This run uses the ASAP7 PDK with modified .lib files. The gates' delay, capacitance and power values were changed, so the results differ from those of the original ASAP7. The other PDK files (.lef, .gds, wire RC) are unchanged.

**src/rtl/matrix_show_ctrl_pkg.sv**
```systemverilog
// Shared types and constants for the SHOW query sequencer: FSM states,
// prompt codes, ASCII constants and the received-byte classifier.
package matrix_show_ctrl_pkg;

  typedef enum logic [2:0] {
    ST_IDLE,
    ST_WAIT_M,
    ST_WAIT_N,
    ST_WAIT_SEL,
    ST_PREP,
    ST_ARM,
    ST_WAIT_TX
  } state_e;

  localparam logic [1:0] PR_ASK_M   = 2'd0;
  localparam logic [1:0] PR_ASK_N   = 2'd1;
  localparam logic [1:0] PR_ASK_SEL = 2'd2;
  localparam logic [1:0] PR_ERR     = 2'd3;

  localparam logic [7:0] ASCII_0  = 8'h30;
  localparam logic [7:0] ASCII_SP = 8'h20;
  localparam logic [7:0] ASCII_CR = 8'h0D;
  localparam logic [7:0] ASCII_LF = 8'h0A;

  typedef enum logic [1:0] {
    CC_WS,
    CC_DIGIT,
    CC_OTHER
  } char_class_e;

  function automatic char_class_e char_class(input logic [7:0] b);
    if (b == ASCII_SP || b == ASCII_CR || b == ASCII_LF) return CC_WS;
    if (b >= ASCII_0 && b <= ASCII_0 + 8'd9) return CC_DIGIT;
    return CC_OTHER;
  endfunction

endpackage

```
**src/rtl/matrix_show_ctrl_prompt_fifo.sv**
```systemverilog
// Two-entry prompt-code FIFO. Accepts up to two pushes per cycle (a before b);
// a pop in the same cycle frees space first, and pushes that do not fit are dropped.
module matrix_show_ctrl_prompt_fifo (
  input  logic       clk,
  input  logic       rst_n,
  input  logic       flush_i,
  input  logic       push_a_i,
  input  logic [1:0] din_a_i,
  input  logic       push_b_i,
  input  logic [1:0] din_b_i,
  input  logic       pop_i,
  output logic [1:0] dout_o,
  output logic       empty_o,
  output logic       full_o
);

  logic [1:0][1:0] mem_q, mem_d;
  logic [1:0]      cnt_q, cnt_d;

  always_comb begin
    mem_d = mem_q;
    cnt_d = cnt_q;
    if (pop_i && cnt_d != 2'd0) begin
      mem_d[0] = mem_d[1];
      cnt_d    = cnt_d - 2'd1;
    end
    if (push_a_i && cnt_d != 2'd2) begin
      if (cnt_d == 2'd0) mem_d[0] = din_a_i;
      else               mem_d[1] = din_a_i;
      cnt_d = cnt_d + 2'd1;
    end
    if (push_b_i && cnt_d != 2'd2) begin
      if (cnt_d == 2'd0) mem_d[0] = din_b_i;
      else               mem_d[1] = din_b_i;
      cnt_d = cnt_d + 2'd1;
    end
    if (flush_i) cnt_d = '0;
  end

  always_ff @(posedge clk or negedge rst_n) begin
    if (!rst_n) begin
      mem_q <= '0;
      cnt_q <= '0;
    end else begin
      mem_q <= mem_d;
      cnt_q <= cnt_d;
    end
  end

  assign dout_o  = mem_q[0];
  assign empty_o = (cnt_q == 2'd0);
  assign full_o  = (cnt_q == 2'd2);

endmodule

```
**src/rtl/matrix_show_ctrl.sv**
```systemverilog
// SHOW sequencer: parses an ASCII "m n s" query and drives the matrix store
// selection plus the ShowUartTx send/prompt start handshakes.
module matrix_show_ctrl
  import matrix_show_ctrl_pkg::*;
#(
  parameter int unsigned MAX_DIM        = 5,
  parameter int unsigned SLOTS          = 4,
  parameter int unsigned TIMEOUT_CYCLES = 1_000_000_000,
  parameter int unsigned CW             = $clog2(SLOTS + 1)
) (
  input  logic          clk,
  input  logic          rst_n,
  input  logic          enable,
  input  logic [7:0]    rx_data,
  input  logic          rx_done,
  input  logic [CW-1:0] store_count,
  input  logic          tx_busy,
  input  logic          line_busy,
  output logic [7:0]    req_m,
  output logic [7:0]    req_n,
  output logic [CW-1:0] cursor,
  output logic          send_start,
  output logic          prompt_start,
  output logic [1:0]    prompt_sel,
  output logic          err_pulse,
  output logic          active
);

  localparam int unsigned TW = (TIMEOUT_CYCLES > 2) ? $clog2(TIMEOUT_CYCLES) : 1;

  state_e        state_q, state_d;
  logic [7:0]    req_m_q, req_m_d, req_n_q, req_n_d;
  logic [CW-1:0] sel_q, sel_d, cursor_q, cursor_d, last_q, last_d;
  logic [TW-1:0] tmo_q, tmo_d;
  logic          seen_q, seen_d, send_q, send_d, prompt_q, prompt_d, err_q, err_d;
  logic [1:0]    psel_q, psel_d;

  logic          push_a, push_b, flush, pop, f_empty, f_full;
  logic [1:0]    din_a, din_b, f_head;
  logic          is_digit, is_ws, rx_tok, tmo_hit;
  logic [7:0]    v8;

  assign is_digit = (char_class(rx_data) == CC_DIGIT);
  assign is_ws    = (char_class(rx_data) == CC_WS);
  assign v8       = rx_data - ASCII_0;
  assign rx_tok   = rx_done && !is_ws;
  assign tmo_hit  = (tmo_q == TW'(TIMEOUT_CYCLES - 1));

  // A registered start pulse reaches tx_busy one cycle late, so hold off
  // further launches while either pulse is still on the wire.
  assign pop = enable && !f_empty && !tx_busy && !line_busy && !prompt_q && !send_q &&
               state_q != ST_ARM && state_q != ST_WAIT_TX;

  always_comb begin
    state_d  = state_q;
    req_m_d  = req_m_q;
    req_n_d  = req_n_q;
    sel_d    = sel_q;
    cursor_d = cursor_q;
    last_d   = last_q;
    seen_d   = seen_q;
    send_d   = 1'b0;
    err_d    = 1'b0;
    push_a   = 1'b0;
    din_a    = PR_ASK_M;
    push_b   = 1'b0;
    din_b    = PR_ASK_M;
    flush    = 1'b0;
    tmo_d    = tmo_q + TW'(1);

    if (!enable) begin
      state_d = ST_IDLE;
      flush   = 1'b1;
    end else begin
      unique case (state_q)
        ST_IDLE: begin
          push_a  = 1'b1;
          din_a   = PR_ASK_M;
          state_d = ST_WAIT_M;
        end
        ST_WAIT_M: begin
          if (rx_tok) begin
            if (is_digit && v8 >= 8'd1 && v8 <= 8'(MAX_DIM)) begin
              req_m_d = v8;
              push_a  = 1'b1;
              din_a   = PR_ASK_N;
              state_d = ST_WAIT_N;
            end else begin
              err_d  = 1'b1;
              push_a = 1'b1;
              din_a  = PR_ERR;
              push_b = 1'b1;
              din_b  = PR_ASK_M;
            end
          end
        end
        ST_WAIT_N: begin
          if (rx_tok) begin
            if (is_digit && v8 >= 8'd1 && v8 <= 8'(MAX_DIM)) begin
              req_n_d = v8;
              push_a  = 1'b1;
              din_a   = PR_ASK_SEL;
              state_d = ST_WAIT_SEL;
            end else begin
              err_d  = 1'b1;
              push_a = 1'b1;
              din_a  = PR_ERR;
              push_b = 1'b1;
              din_b  = PR_ASK_N;
            end
          end else if (tmo_hit) begin
            err_d   = 1'b1;
            push_a  = 1'b1;
            din_a   = PR_ASK_M;
            state_d = ST_WAIT_M;
          end
        end
        ST_WAIT_SEL: begin
          if (rx_tok) begin
            if (is_digit && v8 <= 8'(SLOTS)) begin
              sel_d   = CW'(v8);
              state_d = ST_PREP;
            end else begin
              err_d  = 1'b1;
              push_a = 1'b1;
              din_a  = PR_ERR;
            end
          end else if (tmo_hit) begin
            err_d   = 1'b1;
            push_a  = 1'b1;
            din_a   = PR_ASK_M;
            state_d = ST_WAIT_M;
          end
        end
        ST_PREP: begin
          if (store_count == '0 || sel_q > store_count) begin
            err_d   = 1'b1;
            push_a  = 1'b1;
            din_a   = PR_ERR;
            state_d = ST_WAIT_M;
          end else begin
            cursor_d = (sel_q == '0) ? '0 : sel_q - CW'(1);
            last_d   = (sel_q == '0) ? store_count - CW'(1) : sel_q - CW'(1);
            state_d  = ST_ARM;
          end
        end
        ST_ARM: begin
          if (!tx_busy && !line_busy && f_empty && !prompt_q) begin
            send_d  = 1'b1;
            seen_d  = 1'b0;
            state_d = ST_WAIT_TX;
          end
        end
        ST_WAIT_TX: begin
          if (!seen_q) begin
            if (tx_busy) seen_d = 1'b1;
          end else if (!tx_busy) begin
            if (cursor_q == last_q) begin
              push_a  = 1'b1;
              din_a   = PR_ASK_M;
              state_d = ST_WAIT_M;
            end else begin
              cursor_d = cursor_q + CW'(1);
              state_d  = ST_ARM;
            end
          end
        end
        default: state_d = ST_IDLE;
      endcase
    end

    if (state_d != state_q || rx_tok ||
        (state_q != ST_WAIT_N && state_q != ST_WAIT_SEL)) begin
      tmo_d = '0;
    end

    prompt_d = pop;
    psel_d   = pop ? f_head : psel_q;
  end

  always_ff @(posedge clk or negedge rst_n) begin
    if (!rst_n) begin
      state_q  <= ST_IDLE;
      req_m_q  <= 8'd1;
      req_n_q  <= 8'd1;
      sel_q    <= '0;
      cursor_q <= '0;
      last_q   <= '0;
      tmo_q    <= '0;
      seen_q   <= 1'b0;
      send_q   <= 1'b0;
      prompt_q <= 1'b0;
      err_q    <= 1'b0;
      psel_q   <= PR_ASK_M;
    end else begin
      state_q  <= state_d;
      req_m_q  <= req_m_d;
      req_n_q  <= req_n_d;
      sel_q    <= sel_d;
      cursor_q <= cursor_d;
      last_q   <= last_d;
      tmo_q    <= tmo_d;
      seen_q   <= seen_d;
      send_q   <= send_d;
      prompt_q <= prompt_d;
      err_q    <= err_d;
      psel_q   <= psel_d;
    end
  end

  matrix_show_ctrl_prompt_fifo u_prompt_fifo (
    .clk      (clk),
    .rst_n    (rst_n),
    .flush_i  (flush),
    .push_a_i (push_a && (!f_full || pop)),
    .din_a_i  (din_a),
    .push_b_i (push_b),
    .din_b_i  (din_b),
    .pop_i    (pop),
    .dout_o   (f_head),
    .empty_o  (f_empty),
    .full_o   (f_full)
  );

  assign req_m        = req_m_q;
  assign req_n        = req_n_q;
  assign cursor       = cursor_q;
  assign send_start   = send_q;
  assign prompt_start = prompt_q;
  assign prompt_sel   = psel_q;
  assign err_pulse    = err_q;
  assign active       = (state_q != ST_IDLE);

endmodule

```
**config.mk**
```make
export PLATFORM = asap7
export DESIGN_NAME = matrix_show_ctrl
export DESIGN_NICKNAME = d
export VERILOG_FILES = /design/src/rtl/matrix_show_ctrl_pkg.sv /design/src/rtl/matrix_show_ctrl_prompt_fifo.sv /design/src/rtl/matrix_show_ctrl.sv
export SDC_FILE = /design/constraint.sdc
export NUM_CORES = 1
export LEC_CHECK = 0
export BUFFER_PORTS_ARGS = -buffer_cell BUFx2_ASAP7_75t_R
export CORE_MARGIN = 2
export CORE_UTILIZATION = 25
export CORNER = TC
export CTS_CLUSTER_DIAMETER = 8
export DETAILED_ROUTE_END_ITERATION = 8
export GPL_TIMING_DRIVEN = 1
export SKIP_CTS_REPAIR_TIMING = 1
export SLEW_MARGIN = 5
export SYNTH_ARGS = -nofsm -noshare
export SYNTH_HDL_FRONTEND = slang
export SYNTH_SLANG_ARGS = --single-unit
export TC_NLDM_LIB_FILES = /design/modified/asap7sc7p5t_AO_RVT_TT_nldm_211120.lib /design/modified/asap7sc7p5t_INVBUF_RVT_TT_nldm_220122.lib /design/modified/asap7sc7p5t_OA_RVT_TT_nldm_211120.lib /design/modified/asap7sc7p5t_SIMPLE_RVT_TT_nldm_211120.lib /design/modified/asap7sc7p5t_SEQ_RVT_TT_nldm_220123.lib
```
**constraint.sdc**
```tcl
# times in ps, capacitances in fF
create_clock -name clk -period 584 [get_ports clk]
set_input_delay 58.4 -clock clk [delete_from_list [all_inputs] [get_ports clk]]
set_output_delay 58.4 -clock clk [all_outputs]
set_load 1 [all_outputs]
```
**asap7_excerpts/config.mk**
```make
# Some lines of asap7/config.mk
# A value set with ?= is a default, which the design's own settings replace.
export DONT_USE_CELLS          = *x1p*_ASAP7* *xp*_ASAP7*
export DONT_USE_CELLS          += SDF* ICG*
export PLACE_DENSITY ?= 0.60
export MIN_ROUTING_LAYER       ?= M2
export MIN_CLK_ROUTING_LAYER   ?= M4
export MAX_ROUTING_LAYER       ?= M7
```
**asap7_excerpts/tech.lef**
```lef
# Some lines of asap7/lef/asap7_tech_1x_201209.lef
LAYER M2
  TYPE ROUTING ;
  DIRECTION HORIZONTAL ;
  WIDTH 0.018 ;
  PITCH 0.045 0.036 ;
END M2
LAYER M3
  TYPE ROUTING ;
  DIRECTION VERTICAL ;
  PITCH 0.036 ;
  WIDTH 0.018 ;
END M3
LAYER M4
  TYPE ROUTING ;
  DIRECTION HORIZONTAL ;
  PITCH 0.048 ;
  WIDTH 0.024 ;
END M4
LAYER M5
  TYPE ROUTING ;
  DIRECTION VERTICAL ;
  PITCH 0.048 ;
  WIDTH 0.024 ;
END M5
LAYER M6
  TYPE ROUTING ;
  DIRECTION HORIZONTAL ;
  PITCH 0.064 ;
  WIDTH 0.032 ;
END M6
LAYER M7
  TYPE ROUTING ;
  DIRECTION VERTICAL ;
  PITCH 0.064 ;
  WIDTH 0.032 ;
  TYPE ROUTING ;
  DIRECTION VERTICAL ;
END M7
# Some lines of asap7/lef/asap7sc7p5t_28_R_1x_220121a.lef
SITE asap7sc7p5t
  CLASS CORE ;
  SIZE 0.054 BY 0.270 ;
END asap7sc7p5t
```
**asap7_excerpts/setRC.tcl**
```tcl
# Some lines of asap7/setRC.tcl
# kohm/um and fF/um, for estimates until the routed wires are extracted.
set_layer_rc -layer M2 -resistance 4.62311E-02 -capacitance 1.84542E-01
set_layer_rc -layer M3 -resistance 3.63251E-02 -capacitance 1.53955E-01
set_layer_rc -layer M4 -resistance 2.03083E-02 -capacitance 1.89434E-01
set_layer_rc -layer M5 -resistance 1.93005E-02 -capacitance 1.71593E-01
set_layer_rc -layer M6 -resistance 1.18619E-02 -capacitance 1.76146E-01
set_layer_rc -layer M7 -resistance 1.25311E-02 -capacitance 1.47030E-01
set_wire_rc -signal -resistance 3.23151E-02 -capacitance 1.73323E-01
set_wire_rc -clock -resistance 5.13971E-02 -capacitance 1.44549E-01
```
**asap7_excerpts/modified/cells.lib**
```liberty
/* Modified .lib (not the original ASAP7 values) */
/* Excerpt of the modified library that the flow read. It holds, for a selection of cell families,
   the type with the most instances after synthesis (run 1). Some cells of the worst setup path
   after layout (run 1) are included. Delay tables are given for some arcs of that path, cut to the
   rows and columns near its slews and loads. Where several tables fit an arc's edges, the slowest
   sets its delay; tables that set no delay on this path are left out. Further tables are examples,
   with their first few index points only. All files have the units and conditions of the first.
   Other cells, attributes and tables are omitted. */
/* /design/modified/asap7sc7p5t_AO_RVT_TT_nldm_211120.lib (modified) */
library (asap7sc7p5t_AO_RVT_TT_nldm_211120) {
  delay_model : table_lookup;
  capacitive_load_unit (1,ff);
  leakage_power_unit : "1pW";
  time_unit : "1ps";
  voltage_unit : "1V";
  nom_voltage : 0.7;
  lu_table_template (delay_template_7x7_x1) {
    variable_1 : input_net_transition;
    variable_2 : total_output_net_capacitance;
  }
  cell (AO21x1_ASAP7_75t_R) {
    area : 0.08748;
    leakage_power () {
      value : 127.4;
    }
    pin (Y) {
      direction : output;
      function : "(A1 * A2) + (B)";
      max_capacitance : 46.08;
      timing () {
        related_pin : "A1";
        timing_sense : positive_unate;
        timing_type : combinational;
        cell_rise (delay_template_7x7_x1) {
          index_1 ("5, 10, 20");
          index_2 ("0.72, 1.44, 2.88");
          values ( \
            "13.6311, 16.3065, 21.1681", \
            "14.5368, 17.211, 22.068", \
            "16.2006, 18.8775, 23.7445" \
          );
        }
      }
    }
    pin (A1) {
      direction : input;
      capacitance : 0.589387;
      rise_capacitance : 0.589387;
      fall_capacitance : 0.580328;
    }
    pin (A2) {
      direction : input;
      capacitance : 0.604221;
      rise_capacitance : 0.604221;
      fall_capacitance : 0.603787;
    }
    pin (B) {
      direction : input;
      capacitance : 0.604981;
      rise_capacitance : 0.598381;
      fall_capacitance : 0.604981;
    }
  }
}
/* /design/modified/asap7sc7p5t_INVBUF_RVT_TT_nldm_220122.lib (modified) */
library (asap7sc7p5t_INVBUF_RVT_TT_nldm_211120) {
  lu_table_template (delay_template_7x7_x1) {
    variable_1 : input_net_transition;
    variable_2 : total_output_net_capacitance;
  }
  cell (BUFx2_ASAP7_75t_R) {
    area : 0.0729;
    leakage_power () {
      value : 133.697;
    }
    pin (Y) {
      direction : output;
      function : "A";
      max_capacitance : 92.16;
      timing () {
        related_pin : "A";
        timing_sense : positive_unate;
        timing_type : combinational;
        cell_rise (delay_template_7x7_x1) {
          index_1 ("5, 10");
          index_2 ("1.44, 2.88");
          values ( \
            "18.5102, 22.1343", \
            "20.4533, 24.0012" \
          );
        }
      }
    }
    pin (A) {
      direction : input;
      capacitance : 0.68922;
      rise_capacitance : 0.68922;
      fall_capacitance : 0.689157;
    }
  }
  cell (INVx1_ASAP7_75t_R) {
    area : 0.04374;
    leakage_power () {
      value : 63.4369;
    }
    pin (Y) {
      direction : output;
      function : "!A";
      max_capacitance : 46.08;
      timing () {
        related_pin : "A";
        timing_sense : negative_unate;
        timing_type : combinational;
        cell_rise (delay_template_7x7_x1) {
          index_1 ("5, 10, 20");
          index_2 ("0.72, 1.44");
          values ( \
            "5.38758, 7.67618", \
            "6.7855, 9.0604", \
            "9.0427, 11.9095" \
          );
        }
      }
    }
    pin (A) {
      direction : input;
      capacitance : 0.545537;
      rise_capacitance : 0.545537;
      fall_capacitance : 0.545289;
    }
  }
}
/* /design/modified/asap7sc7p5t_OA_RVT_TT_nldm_211120.lib (modified) */
library (asap7sc7p5t_OA_RVT_TT_nldm_211120) {
  lu_table_template (delay_template_7x7_x1) {
    variable_1 : input_net_transition;
    variable_2 : total_output_net_capacitance;
  }
  cell (OA21x2_ASAP7_75t_R) {
    area : 0.10206;
    leakage_power () {
      value : 209.83;
    }
    pin (Y) {
      direction : output;
      function : "(A1 * B) + (A2 * B)";
      max_capacitance : 92.16;
      timing () {
        related_pin : "A1";
        timing_sense : positive_unate;
        timing_type : combinational;
        cell_rise (delay_template_7x7_x1) {
          index_1 ("5, 10");
          index_2 ("1.44, 2.88, 5.76");
          values ( \
            "17.0383, 20.0173, 25.1878", \
            "18.2668, 21.2438, 26.4079" \
          );
        }
      }
    }
    pin (A1) {
      direction : input;
      capacitance : 0.560231;
      rise_capacitance : 0.552616;
      fall_capacitance : 0.560231;
    }
    pin (A2) {
      direction : input;
      capacitance : 0.59074;
      rise_capacitance : 0.589763;
      fall_capacitance : 0.59074;
    }
    pin (B) {
      direction : input;
      capacitance : 0.578381;
      rise_capacitance : 0.578381;
      fall_capacitance : 0.570762;
    }
  }
}
/* /design/modified/asap7sc7p5t_SIMPLE_RVT_TT_nldm_211120.lib (modified) */
library (asap7sc7p5t_SIMPLE_RVT_TT_nldm_211120) {
  lu_table_template (delay_template_7x7_x1) {
    variable_1 : input_net_transition;
    variable_2 : total_output_net_capacitance;
  }
  power_lut_template (power_template_7x7_x1) {
    variable_1 : input_transition_time;
    variable_2 : total_output_net_capacitance;
  }
  cell (AND2x4_ASAP7_75t_R) {
    area : 0.1458;
    pin (Y) {
      direction : output;
      function : "(A * B)";
      max_capacitance : 184.32;
      timing () {
        related_pin : "B";
        timing_sense : positive_unate;
        timing_type : combinational;
        cell_rise (delay_template_7x7_x1) {
          index_1 ("5, 10, 20");
          index_2 ("2.88, 5.76, 11.52");
          values ( \
            "16.4345, 19.596, 25.1195", \
            "17.7574, 20.908, 26.4356", \
            "20.5718, 23.7144, 29.2412" \
          );
        }
      }
    }
    pin (A) {
      direction : input;
      capacitance : 1.06373;
      rise_capacitance : 1.06373;
      fall_capacitance : 1.04015;
    }
    pin (B) {
      direction : input;
      capacitance : 1.02587;
      rise_capacitance : 1.02487;
      fall_capacitance : 1.02587;
    }
  }
  cell (AND3x1_ASAP7_75t_R) {
    area : 0.08748;
    leakage_power () {
      value : 81.6156;
    }
    pin (Y) {
      direction : output;
      function : "(A * B * C)";
      max_capacitance : 46.08;
      internal_power () {
        related_pin : "C";
        rise_power (power_template_7x7_x1) {
          index_1 ("5, 10");
          index_2 ("0.72, 1.44, 2.88");
          values ( \
            "0.137494, 0.143492, 0.149938", \
            "0.132973, 0.138696, 0.145181" \
          );
        }
      }
    }
    pin (A) {
      direction : input;
      capacitance : 0.613345;
      rise_capacitance : 0.612666;
      fall_capacitance : 0.613345;
    }
    pin (B) {
      direction : input;
      capacitance : 0.575136;
      rise_capacitance : 0.575136;
      fall_capacitance : 0.562745;
    }
    pin (C) {
      direction : input;
      capacitance : 0.574382;
      rise_capacitance : 0.574382;
      fall_capacitance : 0.560848;
    }
  }
  cell (MAJx2_ASAP7_75t_R) {
    area : 0.13122;
    leakage_power () {
      value : 176.977;
    }
    pin (Y) {
      direction : output;
      function : "(A * B) + (A * C) + (B * C)";
      max_capacitance : 92.16;
      timing () {
        related_pin : "A";
        timing_sense : positive_unate;
        timing_type : combinational;
        cell_rise (delay_template_7x7_x1) {
          index_1 ("5, 10");
          index_2 ("1.44, 2.88, 5.76");
          values ( \
            "20.9342, 24.649, 30.9563", \
            "22.3593, 26.0666, 32.3736" \
          );
        }
      }
    }
    pin (A) {
      direction : input;
      capacitance : 0.758975;
      rise_capacitance : 0.758513;
      fall_capacitance : 0.758975;
    }
    pin (B) {
      direction : input;
      capacitance : 1.43219;
      rise_capacitance : 1.42084;
      fall_capacitance : 1.43219;
    }
    pin (C) {
      direction : input;
      capacitance : 1.21794;
      rise_capacitance : 1.21794;
      fall_capacitance : 1.21689;
    }
  }
  cell (NAND2x1_ASAP7_75t_R) {
    area : 0.08748;
    leakage_power () {
      value : 110.395;
    }
    pin (Y) {
      direction : output;
      function : "(!A) + (!B)";
      max_capacitance : 46.08;
      timing () {
        related_pin : "A";
        timing_sense : negative_unate;
        timing_type : combinational;
        cell_rise (delay_template_7x7_x1) {
          index_1 ("5, 10");
          index_2 ("0.72, 1.44");
          values ( \
            "12.5563, 16.143", \
            "14.6319, 18.3363" \
          );
        }
      }
      internal_power () {
        related_pin : "B";
        rise_power (power_template_7x7_x1) {
          index_1 ("5, 10");
          index_2 ("0.72, 1.44, 2.88");
          values ( \
            "0.222979, 0.231849, 0.239033", \
            "0.214207, 0.221157, 0.229195" \
          );
        }
      }
    }
    pin (A) {
      direction : input;
      capacitance : 1.16842;
      rise_capacitance : 1.16842;
      fall_capacitance : 1.12569;
    }
    pin (B) {
      direction : input;
      capacitance : 1.16859;
      rise_capacitance : 1.16683;
      fall_capacitance : 1.16859;
    }
  }
  cell (NOR2x1_ASAP7_75t_R) {
    area : 0.08748;
    leakage_power () {
      value : 108.323;
    }
    pin (Y) {
      direction : output;
      function : "(!A * !B)";
      max_capacitance : 46.08;
    }
    pin (A) {
      direction : input;
      capacitance : 0.89121;
      rise_capacitance : 0.857731;
      fall_capacitance : 0.89121;
    }
    pin (B) {
      direction : input;
      capacitance : 0.90529;
      rise_capacitance : 0.90529;
      fall_capacitance : 0.903092;
    }
  }
  cell (NOR2x2_ASAP7_75t_R) {
    area : 0.1458;
    pin (Y) {
      direction : output;
      function : "(!A * !B)";
      max_capacitance : 92.16;
      timing () {
        related_pin : "B";
        timing_sense : negative_unate;
        timing_type : combinational;
        cell_rise (delay_template_7x7_x1) {
          index_1 ("10, 20");
          index_2 ("1.44, 2.88");
          values ( \
            "13.3528, 17.3791", \
            "16.7781, 21.6135" \
          );
        }
      }
    }
    pin (A) {
      direction : input;
      capacitance : 1.7184;
      rise_capacitance : 1.65775;
      fall_capacitance : 1.7184;
    }
    pin (B) {
      direction : input;
      capacitance : 1.82524;
      rise_capacitance : 1.82524;
      fall_capacitance : 1.81873;
    }
  }
  cell (OR3x1_ASAP7_75t_R) {
    area : 0.08748;
    leakage_power () {
      value : 172.876;
    }
    pin (Y) {
      direction : output;
      function : "(A) + (B) + (C)";
      max_capacitance : 46.08;
    }
    pin (A) {
      direction : input;
      capacitance : 0.745301;
      rise_capacitance : 0.745301;
      fall_capacitance : 0.742659;
    }
    pin (B) {
      direction : input;
      capacitance : 0.696858;
      rise_capacitance : 0.682596;
      fall_capacitance : 0.696858;
    }
    pin (C) {
      direction : input;
      capacitance : 0.697218;
      rise_capacitance : 0.681626;
      fall_capacitance : 0.697218;
    }
  }
  cell (OR3x2_ASAP7_75t_R) {
    area : 0.10206;
    pin (Y) {
      direction : output;
      function : "(A) + (B) + (C)";
      max_capacitance : 92.16;
      timing () {
        related_pin : "B";
        timing_sense : positive_unate;
        timing_type : combinational;
        cell_fall (delay_template_7x7_x1) {
          index_1 ("40, 80, 160");
          index_2 ("2.88, 5.76");
          values ( \
            "54.2805, 61.9614", \
            "63.9007, 71.8159", \
            "78.2232, 86.4195" \
          );
        }
      }
      timing () {
        related_pin : "C";
        timing_sense : positive_unate;
        timing_type : combinational;
        cell_fall (delay_template_7x7_x1) {
          index_1 ("10, 20, 40");
          index_2 ("2.88, 5.76");
          values ( \
            "46.7741, 54.4252", \
            "49.1245, 56.8144", \
            "53.6262, 61.2979" \
          );
        }
      }
    }
    pin (A) {
      direction : input;
      capacitance : 0.74524;
      rise_capacitance : 0.74524;
      fall_capacitance : 0.744303;
    }
    pin (B) {
      direction : input;
      capacitance : 0.694401;
      rise_capacitance : 0.680074;
      fall_capacitance : 0.694401;
    }
    pin (C) {
      direction : input;
      capacitance : 0.731392;
      rise_capacitance : 0.716808;
      fall_capacitance : 0.731392;
    }
  }
  cell (TIEHIx1_ASAP7_75t_R) {
    area : 0.04374;
    leakage_power () {
      value : 0.719003;
    }
    pin (H) {
      direction : output;
      function : "1";
    }
  }
  cell (XNOR2x1_ASAP7_75t_R) {
    area : 0.17496;
    pin (Y) {
      direction : output;
      function : "(A * B) + (!A * !B)";
      max_capacitance : 46.08;
      timing () {
        related_pin : "B";
        timing_sense : positive_unate;
        timing_type : combinational;
        when : "A";
        cell_rise (delay_template_7x7_x1) {
          index_1 ("20, 40");
          index_2 ("0.72, 1.44");
          values ( \
            "17.3499, 18.8917", \
            "20.1868, 21.7963" \
          );
        }
      }
    }
    pin (A) {
      direction : input;
      capacitance : 1.65632;
      rise_capacitance : 1.62013;
      fall_capacitance : 1.65632;
    }
    pin (B) {
      direction : input;
      capacitance : 1.65282;
      rise_capacitance : 1.64093;
      fall_capacitance : 1.65282;
    }
  }
  cell (XOR2x2_ASAP7_75t_R) {
    area : 0.16038;
    leakage_power () {
      value : 373.3;
    }
    pin (Y) {
      direction : output;
      function : "(A * !B) + (!A * B)";
      max_capacitance : 92.16;
    }
    pin (A) {
      direction : input;
      capacitance : 1.00371;
      rise_capacitance : 0.91467;
      fall_capacitance : 1.00371;
    }
    pin (B) {
      direction : input;
      capacitance : 1.05951;
      rise_capacitance : 1.05951;
      fall_capacitance : 1.05113;
    }
  }
}
/* /design/modified/asap7sc7p5t_SEQ_RVT_TT_nldm_220123.lib (modified) */
library (asap7sc7p5t_SEQ_RVT_TT_nldm_220123) {
  lu_table_template (delay_template_7x7) {
    variable_1 : input_net_transition;
    variable_2 : total_output_net_capacitance;
  }
  power_lut_template (passive_power_template_7x1) {
    variable_1 : input_transition_time;
  }
  cell (DFFASRHQNx1_ASAP7_75t_R) {
    area : 0.37908;
    leakage_power () {
      value : 236.615;
    }
    pin (QN) {
      direction : output;
      function : "IQN";
      max_capacitance : 46.08;
      timing () {
        related_pin : "CLK";
        timing_sense : non_unate;
        timing_type : rising_edge;
        cell_fall (delay_template_7x7) {
          index_1 ("10, 20, 40");
          index_2 ("2.88, 5.76");
          values ( \
            "70.3243, 84.022", \
            "73.7523, 87.4525", \
            "79.5334, 93.2376" \
          );
        }
      }
    }
    pin (CLK) {
      direction : input;
      capacitance : 0.541592;
      rise_capacitance : 0.541592;
      fall_capacitance : 0.539482;
      internal_power () {
        when : "(!D * !RESETN * !SETN * !QN)";
        rise_power (passive_power_template_7x1) {
          index_1 ("5, 10, 20");
          values ( \
            "0.459264, 0.454266, 0.445872" \
          );
        }
      }
    }
    pin (D) {
      direction : input;
      capacitance : 0.657164;
      rise_capacitance : 0.657164;
      fall_capacitance : 0.653743;
    }
    pin (RESETN) {
      direction : input;
      capacitance : 0.865554;
      rise_capacitance : 0.865554;
      fall_capacitance : 0.862669;
    }
    pin (SETN) {
      direction : input;
      capacitance : 1.26296;
      rise_capacitance : 1.26037;
      fall_capacitance : 1.26296;
    }
    ff (IQN,IQNN) {
      clear : "!SETN";
      clocked_on : "CLK";
      next_state : "!D";
      preset : "!RESETN";
    }
  }
}
```
Results with the modified .lib:
-- The excerpt's cells in the synthesized netlist (run 1)
- instances and area (library cell ; number ; total area (um^2)):
    DFFASRHQNx1 ; 70 ; 26.536
    INVx1 ; 51 ; 2.231
    AND3x1 ; 35 ; 3.062
    NAND2x1 ; 33 ; 2.887
    OA21x2 ; 26 ; 2.654
    AO21x1 ; 25 ; 2.187
    OR3x1 ; 22 ; 1.925
    NOR2x1 ; 20 ; 1.750
    BUFx2 ; 14 ; 1.021
    XOR2x2 ; 10 ; 1.604
    OR3x2 ; 2 ; 0.204
    XNOR2x1 ; 1 ; 0.175
    AND2x4 ; 1 ; 0.146
    NOR2x2 ; 1 ; 0.146
    MAJx2 ; 1 ; 0.131
    TIEHIx1 ; 1 ; 0.044
    types not in the excerpt (23) ; 107 ; 12.043
    total ; 420 ; 58.743

-- Cell delays on the worst setup path of the routed design (run 1)
Loads are pin plus wire capacitance. Wire resistance can move a delay away from a plain table lookup.
- path kind: reg-to-reg
- clock arrival at the launching flip-flop: 72.3 ps
- arc by arc (library cell ; timing arc ; edges ; input wire delay (ps) ; input slew (ps) ; load (fF) ; cell delay (ps)):
    DFFASRHQNx1 ; CLK -> QN ; rise -> fall ; 0.0 ; 24.4 ; 4.44 ; 82.3
    OR4x2 ; B -> Y ; fall -> fall ; 0.4 ; 51.5 ; 5.94 ; 76.2
    OR4x2 ; C -> Y ; fall -> fall ; 1.2 ; 40.0 ; 5.36 ; 72.6
    OR4x2 ; B -> Y ; fall -> fall ; 0.4 ; 37.4 ; 6.21 ; 73.4
    OR3x2 ; B -> Y ; fall -> fall ; 0.7 ; 40.7 ; 4.55 ; 58.5
    OR3x2 ; C -> Y ; fall -> fall ; 0.6 ; 31.1 ; 3.17 ; 52.3
    OR2x6 ; B -> Y ; fall -> fall ; 0.2 ; 24.4 ; 3.78 ; 36.7
    NOR2x2 ; B -> Y ; fall -> rise ; 0.4 ; 15.2 ; 1.72 ; 16.0
    XNOR2x1 ; B -> Y ; rise -> rise ; 0.1 ; 23.7 ; 1.11 ; 18.7
    AND2x4 ; B -> Y ; rise -> rise ; 0.1 ; 18.2 ; 0.70 ; 17.7
- arrival time: 580.7 ps
- data required time: 638.8 ps
- slack: 58.1 ps

Results with the modified .lib:
==> results of run 1 <==
## kinds of logic after synthesis
family | after synthesis | synth area share, %
XOR/XNOR | 16 | 4.393
flip-flops | 70 | 45.17
buffers and inverters | 65 | 5.535
AND/OR/NAND/NOR | 178 | 28.12
other | 1 | 0.07446
AO/OA/AOI/OAI | 89 | 16.48
adder cells (fa/ha/maj) | 1 | 0.2234
## state kept, by name (all words and copies together), names as in the netlist, 3 cells and up
register and count:
tmo_q 30, req_m 8, req_n 8, cursor 3, last_q 3, sel_q 3
state_q 3
## power by group through the flow
stage / logic, mW / registers (mW) / clock network, mW
2_1_floorplan: 0.0401 / 0.184 / 0
3_3_place_gp: 0.0558 / 0.185 / 0
3_5_place_dp: 0.0560 / 0.185 / 0
4_1_cts: 0.0563 / 0.180 / 0.132
5_1_grt: 0.0595 / 0.180 / 0.137
6_report: 0.0559 / 0.180 / 0.130
## per-layer routing
layer  global-route usage [%]  wire [um]  vias to the layer above
M2                      9.122        476                     2330
M7                          0          0                        -
M5                      1.157         26                        0
M4                      1.725        110                       27
M3                      7.365        553                      188
M6                          0          0                        0
M1                          -          -                     1567
## stage by stage
| stage | instances | util, % | instance area (um^2) | setup slack [ps] | power (mW) |
|---|---|---|---|---|---|
| finish | 644 | 29.86 | 68.76 | 58.13 | 0.3655 |
| global route | 644 | 29.86 | 68.76 | 47.14 | 0.3767 |
| detailed placement | 629 | 29.14 | 67.10 | 66.86 | 0.2412 |
| global placement | 629 | 29.14 | 67.10 | 71.74 | 0.2409 |
| floorplan | 489 | - | 61.76 | 84.69 | 0.2242 |
| CTS | 643 | 29.83 | 68.69 | 61.07 | 0.3684 |
## synth_stat cells (2+ instances only)
| cell | n |
|---|---|
| XOR2x2 | 10 |
| BUFx2 | 14 |
| OA21x2 | 26 |
| AO21x1 | 25 |
| AOI211x1 | 2 |
| OR4x2 | 3 |
| OR4x1 | 8 |
| NOR3x1 | 2 |
| AND5x1 | 2 |
| NAND2x1 | 33 |
| XNOR2x2 | 5 |
| OAI21x1 | 15 |
| DFFASRHQNx1 | 70 |
| OR5x1 | 3 |
| OR3x2 | 2 |
| OR2x2 | 18 |
| NOR2x1 | 20 |
| AND2x2 | 18 |
| AND3x1 | 35 |
| AO32x1 | 3 |
| OR2x4 | 2 |
| OR3x1 | 22 |
| AOI21x1 | 7 |
| INVx1 | 51 |
| AND4x1 | 6 |
| OA211x2 | 5 |
## final cells by class
class / instances / share of cell area [%]
Inverter: 51 / 3.244
Multi-Input combinational cell: 284 / 42.05
Clock buffer: 12 / 2.184
Tap cell: 112 / 4.750
Clock inverter: 2 / 0.1272
Sequential cell: 70 / 38.59
Timing Repair Buffer: 43 / 4.601
Tie cell: 70 / 4.453
## worst register-to-register path: cells and delay by family, from the launching register on
family / cells / stage delay (ps)
AND/OR/NAND/NOR: 8 / 407
flip-flops: 1 / 82
XOR/XNOR: 1 / 19
## how the worst max path moves through the flow
| stage | from | end | slack, ps |
|---|---|---|---|
| CTS | tmo_q[0] | tmo_q[29] | 61 |
| global placement | tmo_q[0] | tmo_q[29] | 72 |
| finish | tmo_q[0] | tmo_q[29] | 58 |
| detailed placement | tmo_q[0] | tmo_q[29] | 67 |
| global route | tmo_q[0] | tmo_q[29] | 47 |
| floorplan | tmo_q[0] | tmo_q[29] | 85 |
==> results.cfg, run 1 <==
[worst_setup_path]
crit_required_ps = 639
start_kind = flip-flop
cp_top_family = simple AND/OR/NAND/NOR gates
reg2reg_from = tmo_q[0]
path_buf_inv = 0
crit_type = reg2reg
cp_common_cell = OR4x2
cpMaxStageDelayCell = DFFASRHQNx1
reg2reg_slack_ps = 58
worst_setup_path_end_kind = flip-flop
path_depth = 9
rr_worst_depth = 9
r2r_end = tmo_q[29]
slowest_delay_ps = 82
cp_data_arrival_time_ps = 581
cp_cell_sequence = OR4x2, OR4x2, OR4x2, OR3x2, OR3x2, OR2x6, NOR2x2, XNOR2x1, AND2x4
cp_max_fo = 7

[pwr]
combPwrFrac_pct = 15.3
intPower_mw = 0.2813
leakage_nw = 56.83
p_sw_share_pct = 23.01
p_seq_share_pct = 49.2
clockPowerShare_pct = 35.5
powerDensity_nw_per_um2 = 5315
ir_drop_v = 0.001653
p_switching_mw = 0.08408

[final_layout]
multi_input_area_um2 = 28.91
regArea_um2 = 26.54
fillers = 1067
n_antenna_cell = 0
syn2layout_area_growth_pct = 17.05
final_cell_mix = 70 x DFFASRHQNx1, 70 x TIEHIx1, 53 x INVx1
final_layout_size_suffix_gt1_share_pct = 28.38
num-nets-final = 546

[routing]
wl_um = 1167
wire_per_inst_um = 1.812
ant_nets = 0
vias = 4112
firstDrtPassIters = 3
vias_per_cell = 6.385
drc = 0
drtIter0Drc = 71

[die]
ios = 42
start_util_pct = 25.51
core_um2 = 230.2
dieArea_um2 = 373.6
fp-row-count = 56
die_x_um = 19.33
die_y_um = 19.33

[min_path]
hold_path_end = sel_q[0]
holdPathStages = 2
hp-class = in2reg
hold_start = rx_data[0]

[placement]
gp_congestion = 0.5343
dp_hpwl_um = 886.4
portBuffers = 41

[timing]
slew_headroom_pct = 38.65
hold-worst-slack_ps = 8.096
setup_viol = 0
fmax_mhz = 1902
skew_ps = 5.094
final_max_slew_viol_count = 0
period_minus_slack_ps = 525.9
hold_violations = 0
layout_worst_path_cycle_share_pct = 90.05
rsz0062_at_grt = no
timing.setup.tns_ps = 0
worst_pin_slew_ps = 196.3

[clocking]
ctsRootBufferMaster = BUFx4
clk_path_buf_depth = 2
cts_tree = built
clkTransAtPathRegs_ps = 25
clk_latency_ps = 73
clock_sinks = 70
cts.htree.levels = 3
numCtsBuffers = 9

[grt]
grt_pass1_vias = 3859
grt-ovfl-total = 0
grt_use_total_pct = 3.947
grt_pass1_wl_um = 1924
grt_max_degree = 43

[synth]
synth_cells = 420
synthFlopType = DFFASRHQNx1
synth_area_leader_cell = DFFASRHQNx1
netlist_area_um2 = 58.74
ys_seq_elements = 70
synthArstFlopShare_pct = 100.0
synth_warnings = 1
ys_seq_area_share_pct = 45.17
yosys.area.top_type_share_pct = 45.17
yosysUniqueCellTypes = 39
yosys-top-cells-area = DFFASRHQNx1 45%, AND3x1 5.2%, NAND2x1 4.9%
avgSynthCellArea_um2 = 0.1399

[outcome]
run_status = finished clean

[flow_run]
cap_viol_max_count = 0
No activity file was read; power rests on OpenSTA's default activity.
==> run 2, diff against run 1 <==
--- a/config.mk
+++ b/config.mk
@@ -12,6 +12,7 @@
 export CTS_CLUSTER_DIAMETER = 8
 export DETAILED_ROUTE_END_ITERATION = 8
 export GPL_TIMING_DRIVEN = 1
+export RECOVER_POWER = 100
 export SKIP_CTS_REPAIR_TIMING = 1
 export SLEW_MARGIN = 5
 export SYNTH_ARGS = -nofsm -noshare
Results with the modified .lib:
==> results.cfg, run 2 (synthesis results as in run 1) <==
[worst_setup_path]
reg2reg_from = tmo_q[0]
worst_setup_path_end_kind = flip-flop
start_kind = flip-flop
reg2reg_slack_ps = 49
critPathLaunch = tmo_q[0]
r2r_end = tmo_q[29]
rr_worst_depth = 9
crit_type = reg2reg
cp_max_fo = 7
cp_data_arrival_time_ps = 589
crit_required_ps = 639
worstSetupEndpoint = tmo_q[29]

[placement]
dp_hpwl_um = 886.4
gp_congestion = 0.5343
portBuffers = 41

[pwr]
leakage_nw = 56.58
ir_drop_v = 0.001651
powerDensity_nw_per_um2 = 5319

[grt]
grt_max_degree = 43
grt-ovfl-total = 0
grt_use_total_pct = 3.947
grt_pass1_vias = 3859
grt_pass1_wl_um = 1924

[routing]
ant_nets = 0
drc = 0
wire_per_inst_um = 1.812
vias_per_cell = 6.382
vias = 4110
drtIter0Drc = 66
wl_um = 1167
firstDrtPassIters = 3

[clocking]
cts_tree = built
clkTransAtPathRegs_ps = 25
clk_path_buf_depth = 2
clk_latency_ps = 73
ctsRootBufferMaster = BUFx4
numCtsBuffers = 9
clock_sinks = 70
cts.htree.levels = 3

[die]
core_um2 = 230.2
fp-row-count = 56
die_x_um = 19.33
die_y_um = 19.33
start_util_pct = 25.51
dieArea_um2 = 373.6
ios = 42

[min_path]
hp-class = in2reg
holdPathStages = 2

[final_layout]
final_cell_mix = 70 x DFFASRHQNx1, 70 x TIEHIx1, 53 x INVx1
num-nets-final = 546
largest_reg_flops = 30
regMostFlops = tmo_q
final_layout_size_suffix_gt1_share_pct = 28.01
syn2layout_area_growth_pct = 16.95
n_antenna_cell = 0

[timing]
hold_violations = 0
worst_pin_slew_ps = 232.7
fmax_mhz = 1871
final_max_slew_viol_count = 0
rsz0062_at_grt = no
hold-worst-slack_ps = 8.129
setup_viol = 0
skew_ps = 5.000
period_minus_slack_ps = 534.6
timing.setup.tns_ps = 0
slew_headroom_pct = 27.28
layout_worst_path_cycle_share_pct = 91.54

[outcome]
run_status = finished clean

[flow_run]
cap_viol_max_count = 0
==> run 2: how the worst min path moves through the flow <==
stage | start | slack [ps] | end
6_report | rx_data[0] | 8 | sel_q[0]
5_1_grt | rx_data[0] | 2 | sel_q[0]
4_1_cts | rst_n | -8 | cursor[1]
3_5_place_dp | last_q[1] | 61 | last_q[1]
3_3_place_gp | last_q[1] | 60 | last_q[1]
2_1_floorplan | rst_n | 31 | req_m[0]
==> run 2: layer usage <==
metal	GRT usage (%)	wire length, um
M5	1.157	26
M6	0	0
M4	1.725	111
M3	7.365	554
M2	9.122	475
M7	0	0
==> run 2: final cells by class <==
| cell class | count | area (um^2) |
|---|---|---|
| repair buffers | 43 | 3.135 |
| flip-flops and latches | 70 | 26.54 |
| clock buffers | 12 | 1.502 |
| fillers | 1068 | 161.5 |
| tie cells | 70 | 3.062 |
| multi-input cells | 284 | 28.88 |
| clock inverters | 2 | 0.08748 |
| inverters | 51 | 2.231 |
| well taps | 112 | 3.266 |
==> run 2: where the power goes <==
part | switching, mW | total [mW] | internal, mW
combinational | 0.0264 | 0.0558 | 0.0293
clock | 0.0530 | 0.130 | 0.0768
sequential | 0.00467 | 0.180 | 0.175
total | 0.0841 | 0.365 | 0.281
==> run 2: stage by stage <==
step / util (%) / std cells / total power, mW / area [um^2] / setup slack (ps)
2_1_floorplan: - / 489 / 0.2242 / 61.76 / 84.69
3_3_place_gp: 29.14 / 629 / 0.2409 / 67.10 / 71.74
3_5_place_dp: 29.14 / 629 / 0.2412 / 67.10 / 66.86
4_1_cts: 29.83 / 643 / 0.3684 / 68.69 / 61.07
5_1_grt: 29.84 / 644 / 0.3766 / 68.70 / 35.30
6_report: 29.84 / 644 / 0.3654 / 68.70 / 49.39
==> run 2: critical path: stages, from the launching register on <==
cell         delay, ps
DFFASRHQNx1         82
OR4x1               77
OR4x1               76
OR4x2               78
OR3x2               59
OR3x2               52
OR2x6               37
NOR2x2              16
XNOR2x1             19
AND2x4              18
==> run 3, diff against run 2 <==
--- a/config.mk
+++ b/config.mk
@@ -6,7 +6,7 @@
 export NUM_CORES = 1
 export LEC_CHECK = 0
 export BUFFER_PORTS_ARGS = -buffer_cell BUFx2_ASAP7_75t_R
-export CORE_MARGIN = 2
+export CORE_MARGIN = 1.2
 export CORE_UTILIZATION = 25
 export CORNER = TC
 export CTS_CLUSTER_DIAMETER = 8
Results with the modified .lib:
==> results.cfg, run 3 (synthesis results as in run 1) <==
[routing]
firstDrtPassIters = 4
drc = 0
wire_per_inst_um = 1.733
ant_nets = 0
vias = 4071
vias_per_cell = 6.312
drtIter0Drc = 104
wl_um = 1118

[clocking]
clkTransAtPathRegs_ps = 26
clk_path_buf_depth = 2
cts_tree = built
clock_sinks = 70
clk_latency_ps = 72
numCtsBuffers = 9
ctsRootBufferMaster = BUFx4
cts.htree.levels = 3

[die]
die_x_um = 17.73
dieArea_um2 = 314.3
core_um2 = 231.1
ios = 42
fp-row-count = 56
die_y_um = 17.73
start_util_pct = 25.42

[pwr]
ir_drop_v = 0.001691
powerDensity_nw_per_um2 = 5103
leakage_nw = 56.17

[timing]
final_max_slew_viol_count = 0
worst_pin_slew_ps = 275.4
timing.setup.tns_ps = 0
rsz0062_at_grt = no
skew_ps = 5.049
slew_headroom_pct = 13.93
period_minus_slack_ps = 543.9
layout_worst_path_cycle_share_pct = 93.14
fmax_mhz = 1839
hold_violations = 0
setup_viol = 0

[worst_setup_path]
start_kind = flip-flop
rr_worst_depth = 9
crit_type = reg2reg
cp_data_arrival_time_ps = 598
crit_required_ps = 638
worst_setup_path_end_kind = flip-flop
cp_max_fo = 7

[grt]
grt_max_degree = 49
grt-ovfl-total = 0
grt_use_total_pct = 4.405
grt_pass1_vias = 3820
grt_pass1_wl_um = 1858

[min_path]
hp-class = in2reg
holdPathStages = 2

[final_layout]
num-nets-final = 545
final_layout_size_suffix_gt1_share_pct = 27.58
final_cell_mix = 70 x DFFASRHQNx1, 70 x TIEHIx1, 54 x INVx1
regMostFlops = tmo_q
multi_input_area_um2 = 28.85
final-instance-count-excl-fill = 645
largest_reg_flops = 30
regArea_um2 = 26.54
fillers = 1073
syn2layout_area_growth_pct = 16.63
n_antenna_cell = 0

[placement]
dp_cells = 629
dp_hpwl_um = 854
gp_congestion = 0.5303
portBuffers = 41

[outcome]
run_status = finished clean

[flow_run]
cap_viol_max_count = 0
run 3: changes by cell type in the layout (fill, tap and decap cells not counted):
cell    previous run  this run
OR4x1             10        11
OR3x2              2         1
INVx1             53        54
OR4x2              1         0
BUFx2             43        42
BUFx10             2         0
INVx4              0         2
INVx5              0         1
OR3x1             22        23
run 3: cell type report:
| class | instances | area share [%] |
|---|---|---|
| Tap cell | 112 | 4.767 |
| Clock buffer | 10 | 1.596 |
| Timing Repair Buffer | 42 | 4.469 |
| Inverter | 51 | 3.256 |
| Multi-Input combinational cell | 284 | 42.12 |
| Sequential cell | 70 | 38.73 |
| Tie cell | 70 | 4.469 |
| Clock inverter | 6 | 0.5959 |
run 3: final timing paths:
check	end	start	slack, ps
min in group asynchronous	cursor[0]	rst_n	34
worst max-delay path	tmo_q[29]	tmo_q[0]	40
worst min register to register	last_q[1]	last_q[1]	58
max in group asynchronous	tmo_q[6]	rst_n	368
worst min-delay path	sel_q[0]	rx_data[0]	8
worst max register to register	tmo_q[29]	tmo_q[0]	40
run 3: worst max-delay path, stage by stage, from the launching register on:
cell	delay, ps
DFFASRHQNx1	82
OR4x1	77
OR4x1	77
OR4x1	79
OR3x1	63
OR3x2	56
OR2x6	37
NOR2x2	16
XNOR2x1	19
AND2x4	18
run 3: per-layer routing:
layer / track usage [%] / wire length [um]
M2: 10.61 / 479
M3: 8.493 / 537
M4: 1.423 / 81
M5: 0.9654 / 19
M6: 0 / 0
M7: 0 / 0
run 3: metrics by stage:
| step | total power [mW] | utilization [%] | hold slack (ps) | cell area (um^2) | worst slack (ps) |
|---|---|---|---|---|---|
| after floorplan | 0.2242 | - | 31.20 | 61.76 | 84.69 |
| after global placement | 0.2407 | 29.04 | 60.28 | 67.10 | 71.41 |
| after detailed placement | 0.2411 | 29.04 | 59.98 | 67.10 | 65.78 |
| after CTS | 0.3528 | 29.69 | 5.522 | 68.60 | 59.52 |
| after global routing | 0.3599 | 29.65 | 2.385 | 68.51 | 26.98 |
| final | 0.3496 | 29.65 | 8.092 | 68.51 | 40.08 |
run 3: where the power goes:
part | internal [mW] | switching (mW)
clock network | 0.0592 | 0.0552
logic | 0.0292 | 0.0261
registers | 0.175 | 0.00475
